===== src/rtl/fetch_decode_if.sv =====
// Bus between the fetch/decode stage, the program memory and the PC stage.
// The master side is fetch_decode; the slave side is the PC stage / memory.
interface fetch_decode_if #(
  parameter int INSTR_W = 16,
  parameter int ADDR_W  = 11,
  parameter int OFF_W   = 10
);
  logic [ADDR_W-1:0]  pc;
  logic [ADDR_W-1:0]  imem_addr;
  logic [INSTR_W-1:0] imem_data;
  logic               jsr;
  logic               ret;
  logic               preload;
  logic [ADDR_W-1:0]  preload_addr;
  logic [OFF_W-1:0]   relative_addr;
  logic               op_valid;
  logic [3:0]         op_code;
  logic [11:0]        op_arg;
  logic [2:0]         depth;
  logic               fault;

  modport master (
    input  pc, imem_data,
    output imem_addr, jsr, ret, preload, preload_addr, relative_addr,
           op_valid, op_code, op_arg, depth, fault
  );

  modport slave (
    output pc, imem_data,
    input  imem_addr, jsr, ret, preload, preload_addr, relative_addr,
           op_valid, op_code, op_arg, depth, fault
  );
endinterface


===== src/rtl/fetch_decode.sv =====
// Fetch/decode stage: boots the PC, squashes wrong-path words, decodes
// JSR/RET/JMP into PC-stage strobes and tracks the return-stack depth.
module fetch_decode #(
  parameter int              INSTR_W     = 16,
  parameter int              ADDR_W      = 11,
  parameter int              OFF_W       = 10,
  parameter int              STACK_DEPTH = 4,
  parameter logic [ADDR_W-1:0] BOOT_ADDR = '0
) (
  input logic           clock,
  input logic           reset_n,
  fetch_decode_if.master bus
);

  typedef enum logic [1:0] {BOOT, FILL, RUN, HALT} state_t;

  localparam logic [3:0] OP_JSR = 4'hF;
  localparam logic [3:0] OP_RET = 4'hE;
  localparam logic [3:0] OP_JMP = 4'hD;
  localparam logic [2:0] MAX_DEPTH = 3'(STACK_DEPTH);

  state_t      state;
  logic        live;
  logic [2:0]  depth_q;
  logic        fault_q;

  logic [3:0]        opcode;
  logic              jsr_c, ret_c, preload_c, op_valid_c, fault_hit;
  logic [ADDR_W-1:0] preload_addr_c;
  logic [OFF_W-1:0]  relative_addr_c;

  assign opcode = bus.imem_data[INSTR_W-1 -: 4];

  // NOTE: every output of this block gets a default first so no path leaves
  // a signal unassigned, which would otherwise infer a latch.
  always_comb begin
    jsr_c           = 1'b0;
    ret_c           = 1'b0;
    preload_c       = 1'b0;
    op_valid_c      = 1'b0;
    fault_hit       = 1'b0;
    preload_addr_c  = '0;
    relative_addr_c = '0;
    unique case (state)
      // Boot load is masked while reset is held so nothing strobes in reset.
      BOOT: if (reset_n) begin
        preload_c      = 1'b1;
        preload_addr_c = BOOT_ADDR;
      end
      RUN: if (live) begin
        unique case (opcode)
          OP_JSR: if (depth_q < MAX_DEPTH) begin
            jsr_c           = 1'b1;
            relative_addr_c = bus.imem_data[OFF_W-1:0];
          end else begin
            fault_hit = 1'b1;
          end
          OP_RET: if (depth_q != 3'd0) ret_c = 1'b1;
                  else                 fault_hit = 1'b1;
          OP_JMP: begin
            preload_c      = 1'b1;
            preload_addr_c = bus.imem_data[ADDR_W-1:0];
          end
          default: op_valid_c = 1'b1;
        endcase
      end
      default: ;
    endcase
  end

  // NOTE: state registers use non-blocking assignments so every flop samples
  // the pre-edge values of the others, independent of statement order.
  always_ff @(posedge clock or negedge reset_n) begin
    if (!reset_n) begin
      state   <= BOOT;
      live    <= 1'b0;
      depth_q <= 3'd0;
      fault_q <= 1'b0;
    end else begin
      // The word after any PC redirect is on the wrong path.
      live <= !(jsr_c || ret_c || preload_c);
      unique case (state)
        BOOT: state <= FILL;
        FILL: state <= RUN;
        RUN: begin
          if (fault_hit) begin
            state   <= HALT;
            fault_q <= 1'b1;
          end else if (jsr_c) begin
            depth_q <= depth_q + 3'd1;
          end else if (ret_c) begin
            depth_q <= depth_q - 3'd1;
          end
        end
        HALT: state <= HALT;
        default: state <= BOOT;
      endcase
    end
  end

  assign bus.imem_addr     = bus.pc;
  assign bus.jsr           = jsr_c;
  assign bus.ret           = ret_c;
  assign bus.preload       = preload_c;
  assign bus.preload_addr  = preload_addr_c;
  assign bus.relative_addr = relative_addr_c;
  assign bus.op_valid      = op_valid_c;
  assign bus.op_code       = opcode;
  assign bus.op_arg        = bus.imem_data[INSTR_W-5:0];
  assign bus.depth         = depth_q;
  assign bus.fault         = fault_q;

endmodule


===== src/flat_wrapper.sv =====
// flat-port wrapper written by rule: the top's interface ports become plain ports
module fetch_decode_flat 
#(
  parameter int              INSTR_W     = 16,
  parameter int              ADDR_W      = 11,
  parameter int              OFF_W       = 10,
  parameter int              STACK_DEPTH = 4,
  parameter logic [ADDR_W-1:0] BOOT_ADDR = '0
)
  (clock, reset_n, bus_pc, bus_imem_data, bus_imem_addr, bus_jsr, bus_ret, bus_preload, bus_preload_addr, bus_relative_addr, bus_op_valid, bus_op_code, bus_op_arg, bus_depth, bus_fault);
  fetch_decode_if #(.INSTR_W(INSTR_W), .ADDR_W(ADDR_W), .OFF_W(OFF_W)) bus_i ();
  input logic clock;
  input logic reset_n;
  input wire logic [$bits(bus_i.pc)-1:0] bus_pc;
  input wire logic [$bits(bus_i.imem_data)-1:0] bus_imem_data;
  output wire logic [$bits(bus_i.imem_addr)-1:0] bus_imem_addr;
  output wire logic [$bits(bus_i.jsr)-1:0] bus_jsr;
  output wire logic [$bits(bus_i.ret)-1:0] bus_ret;
  output wire logic [$bits(bus_i.preload)-1:0] bus_preload;
  output wire logic [$bits(bus_i.preload_addr)-1:0] bus_preload_addr;
  output wire logic [$bits(bus_i.relative_addr)-1:0] bus_relative_addr;
  output wire logic [$bits(bus_i.op_valid)-1:0] bus_op_valid;
  output wire logic [$bits(bus_i.op_code)-1:0] bus_op_code;
  output wire logic [$bits(bus_i.op_arg)-1:0] bus_op_arg;
  output wire logic [$bits(bus_i.depth)-1:0] bus_depth;
  output wire logic [$bits(bus_i.fault)-1:0] bus_fault;
  assign bus_i.pc = bus_pc;
  assign bus_i.imem_data = bus_imem_data;
  assign bus_imem_addr = bus_i.imem_addr;
  assign bus_jsr = bus_i.jsr;
  assign bus_ret = bus_i.ret;
  assign bus_preload = bus_i.preload;
  assign bus_preload_addr = bus_i.preload_addr;
  assign bus_relative_addr = bus_i.relative_addr;
  assign bus_op_valid = bus_i.op_valid;
  assign bus_op_code = bus_i.op_code;
  assign bus_op_arg = bus_i.op_arg;
  assign bus_depth = bus_i.depth;
  assign bus_fault = bus_i.fault;
  fetch_decode #(.INSTR_W(INSTR_W), .ADDR_W(ADDR_W), .OFF_W(OFF_W), .STACK_DEPTH(STACK_DEPTH), .BOOT_ADDR(BOOT_ADDR)) u_core (.clock(clock), .reset_n(reset_n), .bus(bus_i));
endmodule

===== config.mk =====
export PLATFORM = asap7
export DESIGN_NAME = fetch_decode_flat
export DESIGN_NICKNAME = d
export VERILOG_FILES = /design/src/rtl/fetch_decode_if.sv /design/src/rtl/fetch_decode.sv /design/src/flat_wrapper.sv
export SDC_FILE = /design/constraint.sdc
export NUM_CORES = 1
export LEC_CHECK = 0
export BUFFER_PORTS_ARGS = -buffer_cell BUFx2_ASAP7_75t_R
export CAP_MARGIN = 20
export CORE_AREA = 1 1 7.1 6.7
export CORNER = TC
export CTS_BUF_LIST = BUFx16f_ASAP7_75t_R
export CTS_CLUSTER_DIAMETER = 15
export DETAILED_ROUTE_END_ITERATION = 8
export DIE_AREA = 0 0 8.1 7.7
export GPL_ROUTABILITY_DRIVEN = 0
export PLACE_DENSITY_LB_ADDON = 0.05
export SETUP_SLACK_MARGIN = 2.0
export SLEW_MARGIN = 20
export SYNTH_ARGS = -nofsm -noshare
export SYNTH_HDL_FRONTEND = slang
export SYNTH_SLANG_ARGS = --single-unit

===== constraint.sdc =====
# times in ps, capacitances in fF
create_clock -name clock -period 270 [get_ports clock]
set_input_delay 54 -clock clock [delete_from_list [all_inputs] [get_ports clock]]
set_output_delay 54 -clock clock [all_outputs]
set_load 3 [all_outputs]

==> impl_metrics.env, run 1 <==
export IMPL_setup_viol=26
export IMPL_power_share_clock_pct=44.9
export IMPL_rows=20
export IMPL_clk_insertion_delay_late_ps=34
export IMPL_r2r_slack_ps=-24
export IMPL_p_switching_mw=0.0621
export IMPL_comb_power_share_pct=32.8
export IMPL_fill_cells=185
export IMPL_synthTopCellsByCount="30 x BUFx2, 22 x AND2x2, 10 x INVx1"
export IMPL_numClockSinks=7
export IMPL_synthArstFlopShare_pct=100
export IMPL_power_density_nw_per_um2=12100
export IMPL_wire_per_inst_um=1.52
export IMPL_port_buffers=60
export IMPL_synth_top_area_share_pct=24.6
export IMPL_grt_pass1_vias=981
export IMPL_slew_headroom_pct=84.9
export IMPL_die_w_um=8.10
export IMPL_required_ps=216
export IMPL_synth_main_ff_cell="DFFASRHQNx1"
export IMPL_min_path_type="in2async"
export IMPL_place_area_um2=14.7
export IMPL_hold_buffers=0
export IMPL_worst_pin_slew_ps=48.3
export IMPL_fin_tns_setup_ps=-537
export IMPL_cp_start_kind="flip-flop"
export IMPL_ys_types=21
export IMPL_fmax_ghz=3.39
export IMPL_synth_seq_cells=7
export IMPL_seqPwrFrac_pct=22.3
export IMPL_grt_overflow_total=0
export IMPL_hold_slack_ps=18.0
export IMPL_wirelength_um=290
export IMPL_syn_to_final_growth_pct=61.9
export IMPL_cts_buffer_depth=2
export IMPL_drive_above_1_share_pct=71.5
export IMPL_arrival_ps=241
export IMPL_firstDrtPassIters=4
export IMPL_start_util_pct=33.0
export IMPL_diodes=0
export IMPL_rsz0062_at_grt="true"
export IMPL_final_area_um2=17.5
export IMPL_drc=0
export IMPL_cts_inserted_buffers=3
export IMPL_ios=85
export IMPL_ant_nets=0
export IMPL_synth_sequential_area_ratio_pct=24.6
export IMPL_die_h_um=7.70
export IMPL_total_leakage_power_nw=21.4
export IMPL_run_status="finished with violations"
export IMPL_p_int_mw=0.149
export IMPL_irDropWorstVdd_uv=5160
export IMPL_nets=182
export IMPL_num_vias=966
export IMPL_syn_inst=102
export IMPL_critical_path_class="reg2out"
export IMPL_root_buffer="BUFx16f"
export IMPL_hold_viol_final=0
export IMPL_cap_violations=0
export IMPL_yosysMostFrequentCell="BUFx2"
export IMPL_first_iter_violations=17
export IMPL_ys_warn_count=1
export IMPL_grt_pass1_wl_um=463
export IMPL_cts_max_level=1
export IMPL_cts_tree="built"
export IMPL_clk_pin_slew_ps=7
export IMPL_slew_viol_final=0
export IMPL_post_route_period_util_pct=109
export IMPL_worstPathMaxFanout=6
export IMPL_post_place_ws_ps=-15.6
export IMPL_netlist_area_um2=10.8
export IMPL_fp_coreArea_um2=32.7
export IMPL_finClkSkew_ps=0.693
export IMPL_syn_area_per_cell_um2=0.106
export IMPL_grt_max_degree=12
export IMPL_synth_top_area_cell="DFFASRHQNx1"
export IMPL_vias_per_cell=5.06
export IMPL_violations="negative setup slack"
export IMPL_period_needed_ps=295
export IMPL_end_kind="output port"
export IMPL_ys_top_cells_by_area="DFFASRHQNx1 25%, BUFx2 20%, AND2x2 18%"
export IMPL_dp_hpwl_um=251
export IMPL_grt_total_usage_pct=5.96
export IMPL_sw_frac_of_total_pct=29.4
export IMPL_worst_slack_ps=-24.6
export IMPL_dieArea_um2=62.4
routing by layer:
layer	global-route usage (%)	wire length (µm)
M7	0	0
M6	0	0
M5	5.32	42
M4	4.23	38
M3	11.1	129
M2	9.31	80
placed cells by master, fill, tap and decap left out, drive strengths merged:
cell type and n:
BUF 74, AND2 22, INV 11, DFFASRHQN 7, TIEHI 7, AND3 7, NAND2 5, AOI21 3
OA21 3, AO21 3, NOR2 1, AND5 1, AND4 1, OA211 1, OR2 1, OAI21 1
AO221 1, XNOR2 1, FA 1
final cells by class:
cell class	instances	area (µm²)	share of cell area (%)
Tap cell	40	1.17	6.68
Clock inverter	1	0.0437	0.250
Sequential cell	7	2.65	15.2
Inverter	10	0.481	2.75
Tie cell	7	0.306	1.75
Multi-Input combinational cell	52	5.47	31.3
Timing Repair Buffer	71	6.39	36.6
Clock buffer	3	0.962	5.51
cells by family (layout without fill, tap and decap cells):
logic type / count (synthesis) / in the layout / synth area share (%)
compound gates: 12 / 12 / 12.2
xor+xnor: 1 / 1 / 1.49
fa+ha+maj: 1 / 1 / 1.89
buf+inv: 43 / 85 / 28.4
flops: 7 / 7 / 24.6
other cells: 1 / 7 / 0.405
simple gates: 37 / 38 / 31.1
power groups by stage:
| stage | registers [mW] | logic (mW) | clock network, mW |
|---|---|---|---|
| after floorplan | 0.0483 | 0.0506 | 0 |
| after global placement | 0.0477 | 0.0656 | 0 |
| after detailed placement | 0.0475 | 0.0663 | 0 |
| after CTS | 0.0472 | 0.0700 | 0.0957 |
| after global routing | 0.0477 | 0.0730 | 0.0969 |
| final | 0.0471 | 0.0693 | 0.0950 |
final timing paths:
kind / from / endpoint / depth (start not counted)
max in group asynchronous: reset_n / u_core.live$_DFF_PN0_ / 1
min in group clock: u_core.bus.depth[1]$_DFFE_PN0P_ / u_core.bus.depth[1]$_DFFE_PN0P_ / 1
setup / recovery: u_core.state[1]$_DFFE_PN0P_ / bus_relative_addr[3] / 5
setup reg to reg: u_core.state[1]$_DFFE_PN0P_ / u_core.bus.depth[2]$_DFFE_PN0P_ / 8
hold / removal: reset_n / u_core.state[1]$_DFFE_PN0P_ / 1
hold reg to reg: u_core.bus.depth[1]$_DFFE_PN0P_ / u_core.bus.depth[1]$_DFFE_PN0P_ / 1
registers in the layout, indices dropped and copies added, names as in the netlist:
register,flops
u_core.live,1
u_core.bus.depth,3
u_core.bus.fault,1
u_core.state,2
worst max-delay path, cell delays in order, from the launching register on:
cell         delay [ps]
DFFASRHQNx1          68
NOR2x2               17
AND4x2               44
AND3x4               35
AND2x2               24
BUFx6f               17
repair_timing:
item | in CTS | in global routing
gates cloned | 1 | 0
setup buffers | 5 | 0
pin swaps | 6 | 4
gates resized for setup | 30 | 2
setup endpoints to repair | 26 | 26
through the flow:
step	cells	power (mW)	util (%)
4_1_cts	191	0.213	53.1
2_1_floorplan	108	0.0988	-
3_3_place_gp	181	0.113	45.0
5_1_grt	191	0.218	53.5
6_report	191	0.211	53.5
3_5_place_dp	181	0.114	45.0
Note: power is estimated with default switching activity, not from simulation.
==> run 2: changes to the inputs <==
CORE_AREA = 2.5 2.5 8.6 8.2   (was 1 1 7.1 6.7)
DIE_AREA = 0 0 11.1 10.7   (was 0 0 8.1 7.7)
TNS_END_PERCENT = 1   (was not set)
==> run 2 against run 1 <==
  * The run still ends with negative setup slack unresolved
  * Sequential power hardly changed
  * Combinational power hardly changed
  * Critical path depth stayed put
  * Cell count is 1.0% lower
  * Power hardly changed
  * Clock skew hardly changed
  * Clock power hardly changed
  * Clock-buffer cell count stayed put
  * First-iteration DRC count is 41% higher
  * Cell area is 2.1% lower
  * Die area is 90% higher
  * Utilization is 1.1 points lower
  * Critical path type unchanged
  * Largest power group unchanged
  * Highest routed layer unchanged
==> impl_metrics.env, run 2 (synthesized netlist as in run 1, its figures left out) <==
export IMPL_cp_start_kind="flip-flop"
export IMPL_ios=85
export IMPL_setup_viol=26
export IMPL_grt_overflow_total=0
export IMPL_diodes=0
export IMPL_drive_above_1_share_pct=71.1
export IMPL_port_buffers=60
export IMPL_hold_viol_final=0
export IMPL_final_cell_mix="49 x BUFx2, 22 x AND2x2, 14 x BUFx6f"
export IMPL_cap_violations=0
export IMPL_dieArea_um2=119
export IMPL_m2_length_um=90
export IMPL_firstDrtPassIters=2
export IMPL_period_needed_ps=293
export IMPL_first_iter_violations=24
export IMPL_startpoint="u_core.state[1]$_DFFE_PN0P_"
export IMPL_power_share_clock_pct=44.9
export IMPL_die_w_um=11.1
export IMPL_clk_pin_slew_ps=7
export IMPL_p_switching_mw=0.0620
export IMPL_num_vias=976
export IMPL_grt_pass1_vias=994
export IMPL_dr_wl_m4_um=61
export IMPL_wire_per_inst_um=2.05
export IMPL_cts_max_level=1
export IMPL_rows=20
export IMPL_clk_insertion_delay_late_ps=34
export IMPL_fp_coreArea_um2=32.7
export IMPL_hold_buffers=0
export IMPL_end_kind="output port"
export IMPL_worstPathMaxFanout=6
export IMPL_cts_inserted_buffers=3
export IMPL_run_status="finished with violations"
export IMPL_start_util_pct=33.0
export IMPL_m3RoutedLength_um=177
export IMPL_grt_max_degree=12
export IMPL_critical_path_class="reg2out"
export IMPL_root_buffer="BUFx16f"
export IMPL_fill_cells=190
export IMPL_grt_pass1_wl_um=578
export IMPL_cts_tree="built"
export IMPL_largest_register_ff_count=3
export IMPL_place_area_um2=14.7
export IMPL_sw_frac_of_total_pct=29.4
export IMPL_dp_hpwl_um=351
export IMPL_crit_end="bus_relative_addr[0]"
export IMPL_drc=0
export IMPL_fmax_ghz=3.41
export IMPL_seqPwrFrac_pct=22.4
export IMPL_rsz0062_at_grt="true"
export IMPL_post_route_period_util_pct=109
export IMPL_arrival_ps=239
export IMPL_r2r_start="u_core.state[1]$_DFFE_PN0P_"
export IMPL_numClockSinks=7
export IMPL_grt_total_usage_pct=4.07
export IMPL_final_area_um2=17.1
export IMPL_die_h_um=10.7
export IMPL_worst_slack_ps=-23.1
export IMPL_violations="negative setup slack"
export IMPL_total_leakage_power_nw=20.5
export IMPL_finClkSkew_ps=0.686
export IMPL_layout_commonest_cell="BUFx2"
export IMPL_comb_power_share_pct=32.7
export IMPL_p_int_mw=0.149
export IMPL_cts_buffer_depth=2
export IMPL_wirelength_um=388
export IMPL_r2r_slack_ps=-23
export IMPL_syn_to_final_growth_pct=58.5
export IMPL_hold_slack_ps=17.9
export IMPL_worst_pin_slew_ps=48.3
export IMPL_vias_per_cell=5.16
export IMPL_required_ps=216
export IMPL_slew_viol_final=0
export IMPL_irDropWorstVdd_uv=5950
export IMPL_nets=180
export IMPL_power_density_nw_per_um2=12400
export IMPL_slew_headroom_pct=84.9
export IMPL_ant_nets=0
export IMPL_r2r_end="u_core.bus.depth[2]$_DFFE_PN0P_"
export IMPL_min_path_type="in2async"
export IMPL_final_util_pct=52.4
export IMPL_rr_worst_depth=8
export IMPL_fin_tns_setup_ps=-498
[run 2: changes by cell type in the layout (fill, tap and decap cells not counted)]
cell,change
BUFx6f,-1
BUFx3,-2
BUFx2,+1
AND2x2,+2
AND2x4,-2
[run 2: layout make-up]
class	count	area, µm²	share of cell area (%)
Multi-Input combinational cell	52	5.35	31.3
Timing Repair Buffer	69	6.14	35.9
Clock buffer	3	0.962	5.63
Inverter	10	0.481	2.81
Tap cell	40	1.17	6.82
Sequential cell	7	2.65	15.5
Clock inverter	1	0.0437	0.256
Tie cell	7	0.306	1.79
[run 2: worst min path at each step]
stage                     startpoint                              end
after floorplan              reset_n  u_core.bus.depth[0]$_DFFE_PN0P_
after global routing         reset_n      u_core.state[1]$_DFFE_PN0P_
after global placement       reset_n      u_core.state[1]$_DFFE_PN0P_
after detailed placement     reset_n      u_core.state[0]$_DFFE_PN0P_
final                        reset_n      u_core.state[0]$_DFFE_PN0P_
after CTS                    reset_n      u_core.state[0]$_DFFE_PN0P_
[run 2: worst max-delay path: stages (launching register included)]
cell         delay [ps]
DFFASRHQNx1          67
NOR2x2               17
AND4x2               44
AND3x4               35
AND2x2               23
BUFx6f               17
[run 2: metrics by stage]
step	power, mW	setup slack, ps	cells
final	0.211	-23.1	189
after CTS	0.214	-24.7	189
after global placement	0.114	-11.7	181
after detailed placement	0.115	-16.1	181
after floorplan	0.0988	-36.5	108
after global routing	0.220	-32.4	189
[run 2: layer usage]
layer,vias to the layer above,share of wire (%),track usage (%)
M6,0,0,0
M5,0,15,3.60
M3,82,46,8.02
M1,374,-,-
M2,454,23,5.02
M7,-,0,0
M4,66,16,3.79
[run 2: repair_timing]
| action | in CTS | in global routing |
|---|---|---|
| cloned | 1 | 0 |
| pin swaps | 4 | 2 |
| setup endpoints to repair | 26 | 26 |
| setup buffers | 3 | 0 |
| gates resized for setup | 27 | 0 |
[run 2: power groups by stage]
stage	sequential (mW)	clock [mW]	combinational (mW)
2_1_floorplan	0.0483	0	0.0506
3_3_place_gp	0.0476	0	0.0668
3_5_place_dp	0.0477	0	0.0669
4_1_cts	0.0475	0.0957	0.0706
5_1_grt	0.0482	0.0975	0.0740
6_report	0.0473	0.0949	0.0691
==> run 3: changes to the inputs <==
CORE_AREA = 2.5 2.5 8.3 7.9   (was 2.5 2.5 8.6 8.2)
CTS_BUF_LIST = not set   (was BUFx16f_ASAP7_75t_R)
DIE_AREA = 0 0 10.8 10.4   (was 0 0 11.1 10.7)
clock period = 300 ps   (was 270 ps; I/O delays follow)
==> run 3 against run 2 <==
  * The flow still finishes with violations (negative setup slack)
  * Hold slack improved by 0.44 ps
  * Register-to-register slack better by 26 ps
  * Sequential cell count did not move
  * Highest routed layer unchanged
  * Combinational power fell by 14%
  * Critical path depth did not move
==> impl_metrics.env, run 3 (synthesized netlist as in run 1, its figures left out) <==
export IMPL_clk_insertion_delay_late_ps=37
export IMPL_die_w_um=10.8
export IMPL_drive_above_1_share_pct=71.2
export IMPL_diodes=0
export IMPL_cp_start_kind="flip-flop"
export IMPL_layout_commonest_cell="BUFx2"
export IMPL_worstPathMaxFanout=6
export IMPL_total_leakage_power_nw=19.1
export IMPL_drc=0
export IMPL_wirelength_um=405
export IMPL_slew_viol_final=0
export IMPL_worst_pin_slew_ps=72.8
export IMPL_grt_pass1_vias=950
export IMPL_end_kind="output port"
export IMPL_hold_viol_final=0
export IMPL_grt_pass1_wl_um=575
export IMPL_place_area_um2=14.4
export IMPL_start_util_pct=36.7
export IMPL_fp_coreArea_um2=29.4
export IMPL_min_path_type="in2async"
export IMPL_nets=177
export IMPL_power_share_clock_pct=18.8
export IMPL_post_route_period_util_pct=101
export IMPL_sw_frac_of_total_pct=39.2
export IMPL_worst_slack_ps=-2.89
export IMPL_final_util_pct=55.3
export IMPL_irDropWorstVdd_uv=4020
export IMPL_cts_tree="built"
export IMPL_clk_pin_slew_ps=15
export IMPL_syn_to_final_growth_pct=50.5
export IMPL_rsz0062_at_grt="true"
export IMPL_grt_max_degree=12
export IMPL_cap_violations=0
export IMPL_power_density_nw_per_um2=7700
export IMPL_numClockSinks=7
export IMPL_cts_max_level=1
export IMPL_run_status="finished with violations"
export IMPL_p_switching_mw=0.0490
export IMPL_vias_per_cell=5.10
export IMPL_port_buffers=60
export IMPL_firstDrtPassIters=2
export IMPL_setup_viol=18
export IMPL_required_ps=240
export IMPL_grt_total_usage_pct=4.25
export IMPL_num_vias=938
export IMPL_post_place_ws_ps=9.89
export IMPL_finClkSkew_ps=2.03
export IMPL_slew_headroom_pct=77.3
export IMPL_final_area_um2=16.2
export IMPL_ios=85
export IMPL_fin_tns_setup_ps=-26.9
export IMPL_fmax_ghz=3.30
export IMPL_critical_path_class="reg2out"
export IMPL_cts_buffer_depth=2
export IMPL_dp_hpwl_um=364
export IMPL_fin_cells=184
export IMPL_wire_per_inst_um=2.20
export IMPL_root_buffer="BUFx2"
export IMPL_p_int_mw=0.0760
export IMPL_arrival_ps=243
export IMPL_final_cell_mix="53 x BUFx2, 18 x AND2x2, 13 x BUFx6f"
export IMPL_ant_nets=0
export IMPL_dp_cells=177
export IMPL_violations="negative setup slack"
export IMPL_rows=19
export IMPL_first_iter_violations=13
export IMPL_dieArea_um2=112
export IMPL_cts_inserted_buffers=3
export IMPL_die_h_um=10.4
export IMPL_seqPwrFrac_pct=33.7
export IMPL_comb_power_share_pct=47.5
export IMPL_period_needed_ps=303
export IMPL_grt_overflow_total=0
export IMPL_largest_register_ff_count=3
[run 3: repair_timing]
action                                 CTS  global route
setup endpoints to repair               22            25
cloned                                   1             0
hold buffers                             0             0
pin swaps                                2             8
endpoints found under the hold margin    0             0
setup buffers                            2             0
resized for setup                       26             4
[run 3: path summary, 6_finish.rpt]
check	from	endpoint	slack [ps]	cells after the start
setup / recovery	u_core.state[1]$_DFFE_PN0P_	bus_relative_addr[1]	-3	5
hold / removal	reset_n	u_core.state[0]$_DFFE_PN0P_	18	1
setup reg to reg	u_core.state[1]$_DFFE_PN0P_	u_core.bus.depth[2]$_DFFE_PN0P_	3	8
hold reg to reg	u_core.bus.depth[1]$_DFFE_PN0P_	u_core.bus.depth[1]$_DFFE_PN0P_	68	1
max in group asynchronous	reset_n	u_core.bus.depth[0]$_DFFE_PN0P_	268	1
min in group clock	u_core.bus.depth[1]$_DFFE_PN0P_	u_core.bus.depth[1]$_DFFE_PN0P_	68	1
[run 3: per-stage QoR]
step	hold WS [ps]	power, mW
final	18.4	0.125
after global routing	17.2	0.131
after CTS	18.5	0.127
after detailed placement	60.4	0.102
after global placement	60.0	0.102
after floorplan	38.8	0.0890
[run 3: metal layers]
metal	part of all wire [%]	vias up	global-route usage [%]	routed length (µm)
M7	0	-	0	0
M6	0	0	0	0
M5	18	0	4.54	72
M4	18	61	4.37	73
M3	41	77	7.59	168
M2	22	432	5.00	91
M1	-	368	-	-
[run 3: final cells by class]
class / instances / area, µm²
Tap cell: 38 / 1.11
Tie cell: 7 / 0.306
Inverter: 10 / 0.481
Sequential cell: 7 / 2.65
Timing Repair Buffer: 66 / 5.82
Multi-Input combinational cell: 52 / 5.58
Clock buffer: 4 / 0.292
Fill cell: 182 / 13.1
[run 3: worst max-delay path: stages (launching register included)]
cell,delay [ps]
DFFASRHQNx1,69
NOR2x2,17
AND4x2,44
AND3x4,37
AND2x4,21
BUFx6f,16
[run 3: power by group through the flow]
stage                     combinational (mW)  sequential [mW]  clock, mW
after CTS                             0.0607           0.0422     0.0238
after global placement                0.0594           0.0429          0
after detailed placement              0.0594           0.0428          0
after global routing                  0.0631           0.0426     0.0253
final                                 0.0594           0.0422     0.0235
after floorplan                       0.0455           0.0434          0
